===== src/rtl/rx_packet_assembler.sv =====
// rx_packet_assembler
// Builds one received packet from the serial bit stream that leaves the CRC16
// decode stage. The PID byte and then the payload arrive LSB-first; the CRC bits
// have already been removed. On eop the packet is classified and checked, and
// the result is held until the consumer pulses pkt_ack.
//
// Ports
//   clock, reset_n       rising-edge clock; asynchronous active-low reset
//   in_bit, in_valid     serial bit and its qualifier
//   eop, crc_valid       end-of-packet pulse; CRC residue status, sampled on eop
//   pkt_ack              consumer accepts the held packet
//   pid, pkt_type        PID nibble and its class (00 inv, 01 token, 10 data, 11 hs)
//   data, byte_count     payload (bit k in data[k]) and number of whole bytes
//   pid_err, crc_err,
//   len_err, overrun     error flags, meaningful while pkt_ready=1
//   pkt_ready, busy      result held / packet in progress
//
// Build option
//   RX_PID_CHECK_EN      when defined, PID bits 7:4 must be the complement of 3:0
//
// state   | meaning
// IDLE    | waiting for the first PID bit
// PID     | shifting in the 8 PID bits
// PAYLOAD | storing payload bits, up to 64
// DONE    | result held until pkt_ack
module rx_packet_assembler (
  input  logic        clock,
  input  logic        reset_n,
  input  logic        in_bit,
  input  logic        in_valid,
  input  logic        eop,
  input  logic        crc_valid,
  input  logic        pkt_ack,
  output logic [3:0]  pid,
  output logic [63:0] data,
  output logic [3:0]  byte_count,
  output logic [1:0]  pkt_type,
  output logic        pid_err,
  output logic        crc_err,
  output logic        len_err,
  output logic        overrun,
  output logic        pkt_ready,
  output logic        busy
);

  localparam logic [1:0] S_IDLE    = 2'd0;
  localparam logic [1:0] S_PID     = 2'd1;
  localparam logic [1:0] S_PAYLOAD = 2'd2;
  localparam logic [1:0] S_DONE    = 2'd3;

  localparam logic [1:0] T_INV   = 2'b00;
  localparam logic [1:0] T_TOKEN = 2'b01;
  localparam logic [1:0] T_DATA  = 2'b10;
  localparam logic [1:0] T_HS    = 2'b11;

  logic [1:0]  r_state;
  logic [7:0]  r_pid_sr;
  logic [2:0]  r_pid_cnt;
  logic [63:0] r_data;
  logic [6:0]  r_bit_cnt;
  logic        r_drop;
  logic        r_ovr_pend;
  logic [3:0]  r_pid;
  logic [3:0]  r_byte_count;
  logic [1:0]  r_pkt_type;
  logic        r_pid_err;
  logic        r_crc_err;
  logic        r_len_err;
  logic        r_overrun;

  logic        w_finish;
  logic [1:0]  w_type;
  logic        w_len_bad;

  assign w_finish = eop && ((r_state == S_PID) || (r_state == S_PAYLOAD));

  // The PID shifts in from the top, so after 8 bits the byte sits LSB-aligned.
  always_comb begin
    w_type = T_INV;
    case (r_pid_sr[3:0])
      4'h1, 4'h9, 4'hD: w_type = T_TOKEN;
      4'h3, 4'hB:       w_type = T_DATA;
      4'h2, 4'hA, 4'hE: w_type = T_HS;
      default:          w_type = T_INV;
    endcase
`ifdef RX_PID_CHECK_EN
    if (r_pid_sr[7:4] != ~r_pid_sr[3:0]) w_type = T_INV;
`endif
  end

  // Over-length data packets are caught by r_drop, the counter saturates at 64.
  always_comb begin
    w_len_bad = r_drop || (r_state == S_PID);
    case (w_type)
      T_TOKEN: if (r_bit_cnt != 7'd16) w_len_bad = 1'b1;
      T_HS:    if (r_bit_cnt != 7'd0) w_len_bad = 1'b1;
      T_DATA:  if (r_bit_cnt[2:0] != 3'd0) w_len_bad = 1'b1;
      default: ;
    endcase
  end

  always_ff @(posedge clock or negedge reset_n) begin
    if (!reset_n) begin
      r_state      <= S_IDLE;
      r_pid_sr     <= '0;
      r_pid_cnt    <= '0;
      r_data       <= '0;
      r_bit_cnt    <= '0;
      r_drop       <= 1'b0;
      r_ovr_pend   <= 1'b0;
      r_pid        <= '0;
      r_byte_count <= '0;
      r_pkt_type   <= '0;
      r_pid_err    <= 1'b0;
      r_crc_err    <= 1'b0;
      r_len_err    <= 1'b0;
      r_overrun    <= 1'b0;
    end else if (w_finish) begin
      r_state      <= S_DONE;
      r_pid        <= r_pid_sr[3:0];
      r_pkt_type   <= w_type;
      r_pid_err    <= (w_type == T_INV);
      r_crc_err    <= (w_type == T_DATA) && !crc_valid;
      r_len_err    <= w_len_bad;
      r_byte_count <= r_bit_cnt[6:3];
      // A bit lost in an ack/in_valid collision is reported on this packet.
      r_overrun    <= r_ovr_pend;
      r_ovr_pend   <= 1'b0;
    end else begin
      case (r_state)
        S_IDLE: begin
          if (in_valid) begin
            r_state      <= S_PID;
            r_pid_sr     <= {in_bit, 7'd0};
            r_pid_cnt    <= 3'd1;
            r_data       <= '0;
            r_bit_cnt    <= '0;
            r_drop       <= 1'b0;
            r_byte_count <= '0;
            r_pid_err    <= 1'b0;
            r_crc_err    <= 1'b0;
            r_len_err    <= 1'b0;
            r_overrun    <= 1'b0;
          end
        end
        S_PID: begin
          if (in_valid) begin
            r_pid_sr  <= {in_bit, r_pid_sr[7:1]};
            r_pid_cnt <= r_pid_cnt + 3'd1;
            if (r_pid_cnt == 3'd7) r_state <= S_PAYLOAD;
          end
        end
        S_PAYLOAD: begin
          if (in_valid) begin
            if (r_bit_cnt[6]) begin
              r_drop <= 1'b1;
            end else begin
              r_data[r_bit_cnt[5:0]] <= in_bit;
              r_bit_cnt              <= r_bit_cnt + 7'd1;
            end
          end
        end
        default: begin
          if (pkt_ack) begin
            r_state    <= S_IDLE;
            r_overrun  <= 1'b0;
            r_ovr_pend <= in_valid;
          end else if (in_valid) begin
            r_overrun <= 1'b1;
          end
        end
      endcase
    end
  end

  assign pid        = r_pid;
  assign data       = r_data;
  assign byte_count = r_byte_count;
  assign pkt_type   = r_pkt_type;
  assign pid_err    = r_pid_err;
  assign crc_err    = r_crc_err;
  assign len_err    = r_len_err;
  assign overrun    = r_overrun;
  assign pkt_ready  = (r_state == S_DONE);
  assign busy       = (r_state == S_PID) || (r_state == S_PAYLOAD);

endmodule


===== config.mk =====
export PLATFORM = ihp-sg13g2
export DESIGN_NAME = rx_packet_assembler
export DESIGN_NICKNAME = d
export VERILOG_FILES = /design/src/rtl/rx_packet_assembler.sv
export SDC_FILE = /design/constraint.sdc
export NUM_CORES = 1
export LEC_CHECK = 0
export BUFFER_PORTS_ARGS = -buffer_cell sg13g2_buf_2
export CAP_MARGIN = 20
export CORE_ASPECT_RATIO = 0.75
export CORE_MARGIN = 20
export CORE_UTILIZATION = 35
export DETAILED_ROUTE_END_ITERATION = 8
export SYNTH_ARGS = -nofsm -noshare
export SYNTH_HDL_FRONTEND = slang
export SYNTH_SLANG_ARGS = --single-unit

===== constraint.sdc =====
create_clock -name clock -period 0.95 [get_ports clock]
set_input_delay 0 -clock clock [delete_from_list [all_inputs] [get_ports clock]]
set_output_delay 0 -clock clock [all_outputs]
set_load 0.005 [all_outputs]

==> impl_metrics.toml, run 1 <==
[synth]
synth_ff_type = "dfrbpq_1"
yosysTopAreaCellShare = 0.500
synth-seq-cells = 100
synthCells = 609
syn_area_per_cell_um2 = 16.1
yosysTopAreaCell = "dfrbpq_1"
synth_common_cells = "o21ai_1 (108), dfrbpq_1 (100), nor3_1 (77)"
netlist_area_um2 = 9810
synth_most_common_cell = "o21ai_1"
synth_fp_nets = 616
yosys.cell_types.count = 31
ys_seq_area_frac = 0.500
yosys-top-cells-area = "dfrbpq_1 (50%), o21ai_1 (10%), a21o_1 (8.3%), nor3_1 (7.1%), buf_2 (3.0%)"
ys_warn_count = 1

[critical_path]
reg2reg_to = "data[53]$_DFFE_PN0P_"
cp-start-kind = "register"
cpMaxStageDelayCell = "dfrbpq_2"
r2r_cells = 7
crit_arrival_ns = 1.30
path_class = "reg -> reg"
required_ns = 1.12
cp_num_buf_inv = 3
regToRegStartpoint = "r_state[0]$_DFFE_PN0P_"
cp-end-kind = "register"
cp_top_family = "buffers and inverters"
path_max_fanout = 8
path_cells = "nor2b_1, buf_2, nand4_1, buf_4, buf_8, or2_1, o21ai_1"
max_stage_delay_ns = 0.19
reg2reg_slack_ns = -0.18

[pwr]
leakagePower_nw = 943
p_per_area_nw_per_um2 = 1180
p_int_mw = 11.7
ir_worst_vdd_v = 0.0539
pwr-share-comb = 0.338
p_clk_frac = 0.241
p_seq_frac = 0.421
p_sw_mw = 4.27
switching_share = 0.267

[clock_tree]
insertion_delay_ns = 0.31
clk_pin_slew_ns = 0.03
cts_tree = "built"
clock-sinks = 100
cts_buffer_depth = 2
root_buffer = "buf_8"
cts_max_level = 4
cts_made_buffers = 17

[floorplan]
die-height_um = 185
dieArea_um2 = 43100
start_util = 0.363
nWellTaps = 0
fp.coreArea_um2 = 27000
rows = 37
ios = 87
chipWidth_um = 233

[global_routing]
grt_max_degree = 17
grt_pass1_wl_mm = 36.8
grt.overflow.total = 0
antenna_found_initial = 0
grt_pass1_vias = 5548
track_usage = 0.0740

[sta]
drv_fanout = 1
setup_viol_count_final = 95
worst_slack_ns = -0.177
final-hold-violation-count = 0
worst_pin_slew_ns = 0.233
rsz0062_at_grt = "true"
min_period_ns = 1.13
finalMaxSlewViolations = 0
tns_ns = -9.76
finalClockSkew_ns = 0.00747
timing.final.crit_share = 1.19
max_freq_mhz = 887
slew_headroom = 0.907

[finish]
antenna_cells = 0
final_util = 0.502
drive_gt1_frac = 0.306
final_net_count = 869
syn_to_final_growth_pct = 38.0

[place]
post-dp-hpwl_mm = 18.3
io_buffer_count = 86
globalplace.congestion = 0.534

[min_path]
hold_path.startpoint = "in_valid"
min_path_type = "in -> reg"
hold_depth = 3
hold_path_end = "r_state[0]$_DFFE_PN0P_"

[flow_run]
maxCapViolations = 0

[detailed_routing]
via_per_inst = 6.11
via_count = 5327
first_pass_iters = 4
drt_iter0_drc = 271
drc = 0
wl_per_cell_um = 27.2
wl_mm = 23.7
ant_nets = 0

[run_status]
violations = "fanout limit, setup timing"
outcome = "finished, violations left"
[timing repair]
| action | 4_1_cts | 5_1_grt |
|---|---|---|
| hold buffers | 4 | 0 |
| pin swaps | 67 | 36 |
| setup buffers | 18 | 11 |
| gates resized for setup | 71 | 32 |
| setup endpoints to repair | 100 | 100 |
| hold endpoints to repair | 7 | 0 |
[layout make-up]
cell class,instances,area (um^2)
fillers,1529,13500
flip-flops and latches,100,4910
multi-input cells,396,4230
repair buffers,310,3370
clock buffers,17,749
inverters,37,203
clock inverters,12,65.3
[layout by cell type (no fill, tap or decap), types with 15 or more instances in the layout]
| cell type | netlist | layout |
|---|---|---|
| nor3_1 | 77 | 54 |
| nand3_1 | 20 | 20 |
| buf_16 | 0 | 21 |
| nor3_2 | 0 | 23 |
| inv_1 | 37 | 48 |
| o21ai_1 | 108 | 108 |
| buf_8 | 4 | 25 |
| a21oi_1 | 17 | 16 |
| dfrbpq_1 | 100 | 92 |
| buf_2 | 32 | 125 |
| buf_1 | 31 | 114 |
| buf_4 | 9 | 38 |
| nand2b_1 | 16 | 15 |
| a21o_1 | 64 | 63 |
[sequential cells by signal (all words and copies together), names as in the netlist]
register	flops
data	64
r_pid_sr	8
r_bit_cnt	7
byte_count	4
pid	4
r_pid_cnt	3
pkt_type	2
r_state	2
crc_err	1
len_err	1
overrun	1
pid_err	1
r_drop	1
r_ovr_pend	1
[routing by layer]
| metal | wire length [um] | up-vias | GRT usage |
|---|---|---|---|
| Metal1 | - | 2715 | - |
| Metal5 | 0 | - | 0 |
| Metal2 | 11600 | 2491 | 0.172 |
| Metal4 | 663 | 0 | 0.000826 |
| Metal3 | 11500 | 121 | 0.128 |
[worst max-delay path by stage]
stage | endpoint | startpoint | cells past startpoint
finish | data[53]$_DFFE_PN0P_ | r_state[0]$_DFFE_PN0P_ | 7
global route | data[53]$_DFFE_PN0P_ | r_state[0]$_DFFE_PN0P_ | 7
CTS | data[29]$_DFFE_PN0P_ | r_state[0]$_DFFE_PN0P_ | 7
detailed placement | data[48]$_DFFE_PN0P_ | r_bit_cnt[6]$_DFFE_PN0P_ | 7
global placement | data[9]$_DFFE_PN0P_ | r_bit_cnt[3]$_DFFE_PN0P_ | 5
floorplan | data[30]$_DFFE_PN0P_ | r_state[1]$_DFFE_PN0P_ | 8
[stage by stage]
step	instance area [um^2]	setup WS (ns)	total power, mW	std cells	hold slack, ns
after floorplan	9920	-0.0708	9.22	609	0.0722
after global placement	11800	-0.153	11.1	816	0.173
after detailed placement	11800	-0.205	11.2	817	0.170
after CTS	13300	-0.152	15.7	867	0.0777
after global routing	13500	-0.218	16.7	872	0.116
final	13500	-0.177	16.0	872	0.128
[logic make-up after synthesis]
| group | after synthesis | synth area share |
|---|---|---|
| xor gates and xnor gates | 2 | 0.00296 |
| buffers and inverters | 113 | 0.0960 |
| DFF | 100 | 0.500 |
| and+or+nand+nor | 196 | 0.185 |
| AOI/OAI and AO/OA | 191 | 0.201 |
| muxes | 7 | 0.0150 |
[worst min-delay path, cell delays in order]
cell,delay (ns)
buf_2,0.07
buf_1,0.13
mux4_1,0.20
[power by group through the flow]
stage	clock, mW	sequential, mW	combinational, mW
floorplan	0	6.65	2.57
detailed placement	0	6.75	4.43
global placement	0	6.74	4.32
global route	4.08	6.77	5.82
finish	3.85	6.72	5.40
CTS	3.93	6.72	5.09
No activity file was read; power rests on OpenSTA's default activity.
==> run 2: changes to the inputs <==
- SLEW_MARGIN: unset -> 20
- clock period: 0.95 -> 1.07 ns (I/O delays scaled with it)
==> run 2 against run 1 <==
Effect of this change: the flow still finishes with violations (fanout limit, setup timing); via count decreased by 0.36%; sequential power decreased by 11%; sequential cell count unchanged; setup slack improved by 0.16 ns; power decreased by 15%; die area unchanged; largest cell class unchanged; critical path depth unchanged; highest routed layer unchanged; clock power decreased by 11%; critical endpoint is now r_pid_sr[5]$_DFFE_PN0P_; clock skew increased by 0.0012 ns; hold slack about the same; global-route usage decreased by 0.23 points; wire length increased by 3.0%.
==> impl_metrics.toml, run 2 (synthesis results as in run 1) <==
[sta]
min_period_ns = 1.09
finalMaxSlewViolations = 0
worst_pin_slew_ns = 0.243
worst_slack_ns = -0.0216
setup_viol_count_final = 10
max_freq_mhz = 916
rsz0062_at_grt = "true"
finalClockSkew_ns = 0.00872
drv_fanout = 1
timing.final.crit_share = 1.02
slew_headroom = 0.903
final-hold-violation-count = 0

[critical_path]
cp_top_family = "buffers and inverters"
cp_num_buf_inv = 3
max_stage_delay_ns = 0.20
cpMaxStageDelayCell = "dfrbpq_2"
endpoint = "r_pid_sr[5]$_DFFE_PN0P_"
path_cells = "buf_2, xor2_1, buf_1, a21o_2, buf_8, nand2_2, o21ai_1"
path_class = "reg -> reg"
path_depth = 7
reg2reg_to = "r_pid_sr[5]$_DFFE_PN0P_"
cp-end-kind = "register"
required_ns = 1.23
cp-startpoint = "r_state[0]$_DFFE_PN0P_"
r2r_cells = 7
cp-start-kind = "register"
regToRegStartpoint = "r_state[0]$_DFFE_PN0P_"
reg2reg_slack_ns = -0.02
path_max_fanout = 7
crit_arrival_ns = 1.25

[run_status]
outcome = "finished, violations left"
violations = "fanout limit, setup timing"

[global_routing]
grt.overflow.total = 0
grt_pass1_wl_mm = 35.8
grt_max_degree = 17
grt_pass1_vias = 5282
track_usage = 0.0717
antenna_found_initial = 0

[place]
globalplace.congestion = 0.522
dp_slack_ns = -0.111
io_buffer_count = 86
post-dp-hpwl_mm = 18.2

[finish]
syn_to_final_growth_pct = 34.3
largest_reg_flops = 64
nFillCells = 1549
mostFrequentLayoutCell = "buf_2"
drive_gt1_frac = 0.338
antenna_cells = 0
multi_input_area_um2 = 4430
layout_common_cells = "buf_2 (126), o21ai_1 (108), dfrbpq_1 (92)"
final_net_count = 825
seq_area_um2 = 4910

[detailed_routing]
first_pass_iters = 4
wl_mm = 24.4
drc = 0
via_count = 5308
drt_iter0_drc = 347
via_per_inst = 6.41
wl_per_cell_um = 29.5
ant_nets = 0

[pwr]
ir_worst_vdd_v = 0.0179
finalPower_mw = 13.6
p_per_area_nw_per_um2 = 1040
leakagePower_nw = 958

[floorplan]
die-height_um = 185
fp.coreArea_um2 = 27000
chipWidth_um = 233
rows = 37
ios = 87
dieArea_um2 = 43100
nWellTaps = 0
start_util = 0.363

[clock_tree]
clk_pin_slew_ns = 0.03
cts_buffer_depth = 2
cts_made_buffers = 17
cts_max_level = 4
root_buffer = "buf_8"
insertion_delay_ns = 0.30
clock-sinks = 100
cts_tree = "built"

[flow_run]
maxCapViolations = 0

[min_path]
min_path_type = "in -> reg"
-- run 2: through the flow --
stage,cells,setup TNS [ns],hold WS (ns),utilization,instance area [um^2]
global placement,773,-0.662,0.175,0.421,11400
detailed placement,773,-1.94,0.188,0.421,11400
global route,828,-1.60,0.118,0.488,13200
finish,828,-0.113,0.128,0.488,13200
floorplan,609,0,0.0722,-,9810
CTS,818,0,0.0956,0.460,12400
-- run 2: cell type report --
type                       count  share of cell area
clock buffer                  17              0.0569
clock inverter                12             0.00496
inverter                      37              0.0154
multi-input combinational    396               0.336
sequential                   100               0.373
timing repair buffer         266               0.214
-- run 2: where the power goes --
group	switching [mW]	internal, mW	total, mW
sequential	0.257	5.73	5.99
clock	1.17	2.27	3.44
combinational	2.37	1.84	4.20
total	3.79	9.84	13.6
-- run 2: timing repair --
item | CTS | global route
setup buffers | 12 | 12
endpoints found under the hold margin | 5 | 0
resized for setup | 22 | 107
pin swaps | 4 | 60
endpoints found under the setup margin | 71 | 83
hold buffers | 4 | 0
-- run 2: metal layers --
layer | track usage | part of all wire | wire [um] | up-vias
Metal1 | - | - | - | 2624
Metal2 | 0.165 | 0.49 | 12000 | 2519
Metal3 | 0.126 | 0.48 | 11700 | 165
Metal4 | 0.000516 | 0.032 | 787 | 0
Metal5 | 0 | 0 | 0 | -
-- run 2: how the worst min path moves through the flow --
stage          slack [ns]  cells after the start  startpoint                       end
2_1_floorplan        0.07                      1     pkt_ack    r_state[1]$_DFFE_PN0P_
3_3_place_gp         0.17                      2     pkt_ack    r_state[1]$_DFFE_PN0P_
3_5_place_dp         0.19                      2     pkt_ack    r_state[1]$_DFFE_PN0P_
4_1_cts               0.1                      6    in_valid  r_bit_cnt[2]$_DFFE_PN0P_
5_1_grt              0.12                      6    in_valid  r_bit_cnt[2]$_DFFE_PN0P_
6_report             0.13                      3    in_valid    r_state[0]$_DFFE_PN0P_
-- run 2: worst reg2reg max path: stages, from the launching register on --
cell      delay (ns)
dfrbpq_2        0.20
buf_2           0.09
xor2_1          0.18
buf_1           0.12
a21o_2          0.17
buf_8           0.11
nand2_2         0.05
o21ai_1         0.05
==> run 3: changes to the inputs <==
- BUFFER_PORTS_ARGS: -buffer_cell sg13g2_buf_2 -> unset
- DONT_BUFFER_PORTS: unset -> 1
==> run 3 against run 2 <==
Effect of this change: the flow finishes with violations (hold timing, fanout limit, setup timing); critical path depth stayed put; non-clock buffer count fell by 98; utilization shrank 2.7 points; largest cell class unchanged; largest power group unchanged.
==> impl_metrics.toml, run 3 (synthesis results as in run 1) <==
[detailed_routing]
ant_nets = 0
drt_iter0_drc = 320
wl_per_cell_um = 32.5
via_count = 4859
first_pass_iters = 4
drc = 0
wl_mm = 23.7
via_per_inst = 6.66

[critical_path]
path_max_fanout = 8
crit_arrival_ns = 1.35
path_class = "reg -> reg"
required_ns = 1.25
cp-start-kind = "register"
cp-end-kind = "register"

[clock_tree]
clock-sinks = 100
root_buffer = "buf_8"
cts_max_level = 4
cts_buffer_depth = 2
clk_pin_slew_ns = 0.03
insertion_delay_ns = 0.30
cts_tree = "built"
cts_made_buffers = 17

[place]
dp_slack_ns = -0.187
post-dp-hpwl_mm = 16.9
dp_cells = 666
dpl_cell_area_um2 = 10400
globalplace.congestion = 0.526
io_buffer_count = 0

[pwr]
p_per_area_nw_per_um2 = 1100
finalPower_mw = 13.7
leakagePower_nw = 1000
ir_worst_vdd_v = 0.0217

[sta]
drv_fanout = 1
setup_viol_count_final = 60
worst_pin_slew_ns = 0.233
tns_ns = -3.01
max_freq_mhz = 856
timing.final.crit_share = 1.09
min_period_ns = 1.17
finalHoldWorstSlack_ns = -0.199
finalClockSkew_ns = 0.00707
slew_headroom = 0.907
finalMaxSlewViolations = 0
rsz0062_at_grt = "true"
final-hold-violation-count = 100
worst_slack_ns = -0.0976

[finish]
antenna_cells = 0
layout.cells.non_filler = 730
final_util = 0.461
syn_to_final_growth_pct = 27.0
largest_reg_flops = 64
mostFrequentLayoutCell = "o21ai_1"
final_area_um2 = 12400
final_net_count = 727
drive_gt1_frac = 0.237
layout_common_cells = "o21ai_1 (108), dfrbpq_1 (92), buf_1 (79)"

[global_routing]
grt_max_degree = 101
grt_pass1_vias = 4893
grt_pass1_wl_mm = 35.1
grt.overflow.total = 0
antenna_found_initial = 0
track_usage = 0.0714

[floorplan]
dieArea_um2 = 43100
rows = 37
ios = 87
chipWidth_um = 233
die-height_um = 185
fp.coreArea_um2 = 27000
nWellTaps = 0
start_util = 0.363

[run_status]
violations = "hold timing, fanout limit, setup timing"
outcome = "finished, violations left"

[flow_run]
maxCapViolations = 0

[min_path]
min_path_type = "in -> async"
==> run 3: power by group <==
group | switching (mW) | total (mW) | internal (mW)
logic | 2.26 | 4.24 | 1.98
registers | 0.307 | 6.04 | 5.74
clock network | 1.14 | 3.42 | 2.27
total | 3.71 | 13.7 | 9.99
==> run 3: timing repair <==
item,in CTS,in global routing
endpoints found under the setup margin,84,87
hold endpoints to repair,139,101
hold buffers,5,2
setup buffers,9,23
gates resized for setup,34,97
pin swaps,9,47
cloned,0,0
==> run 3: worst max-delay path, stage by stage (launching register included) <==
cell and delay, ns:
dfrbpq_1 0.19, o21ai_1 0.18, nand4_1 0.15, buf_2 0.13, buf_8 0.10, buf_4 0.09
nor3_2 0.11, a21o_1 0.10
==> run 3: area by class of cell <==
cell class	count	area (um^2)
fill	1539	14500
sequential	100	4910
multi-input combinational	396	4370
timing repair buffer	168	2140
clock buffer	17	749
inverter	37	203
clock inverter	12	65.3
==> run 3: per-layer routing <==
layer | share of wire | vias to the layer above | global-route usage | wire [um]
Metal1 | - | 2434 | - | -
Metal2 | 0.50 | 2305 | 0.164 | 11800
Metal3 | 0.48 | 116 | 0.125 | 11300
Metal4 | 0.020 | 4 | 0.000619 | 481
Metal5 | 0.0033 | - | 0.000798 | 79
==> run 3: worst paths after layout <==
path	start	endpoint	slack [ns]	cells after the start
max in group asynchronous	reset_n	r_pid_sr[1]$_DFFE_PN0P_	1.21	0
worst max-delay path	r_bit_cnt[6]$_DFFE_PN0P_	data[20]$_DFFE_PN0P_	-0.1	7
worst max register to register	r_bit_cnt[6]$_DFFE_PN0P_	data[20]$_DFFE_PN0P_	-0.1	7
min in group clock	pkt_ack	overrun$_DFFE_PN0P_	0.03	3
worst min register to register	r_pid_sr[5]$_DFFE_PN0P_	r_pid_sr[5]$_DFFE_PN0P_	0.28	2
worst min-delay path	reset_n	data[35]$_DFFE_PN0P_	-0.20	0
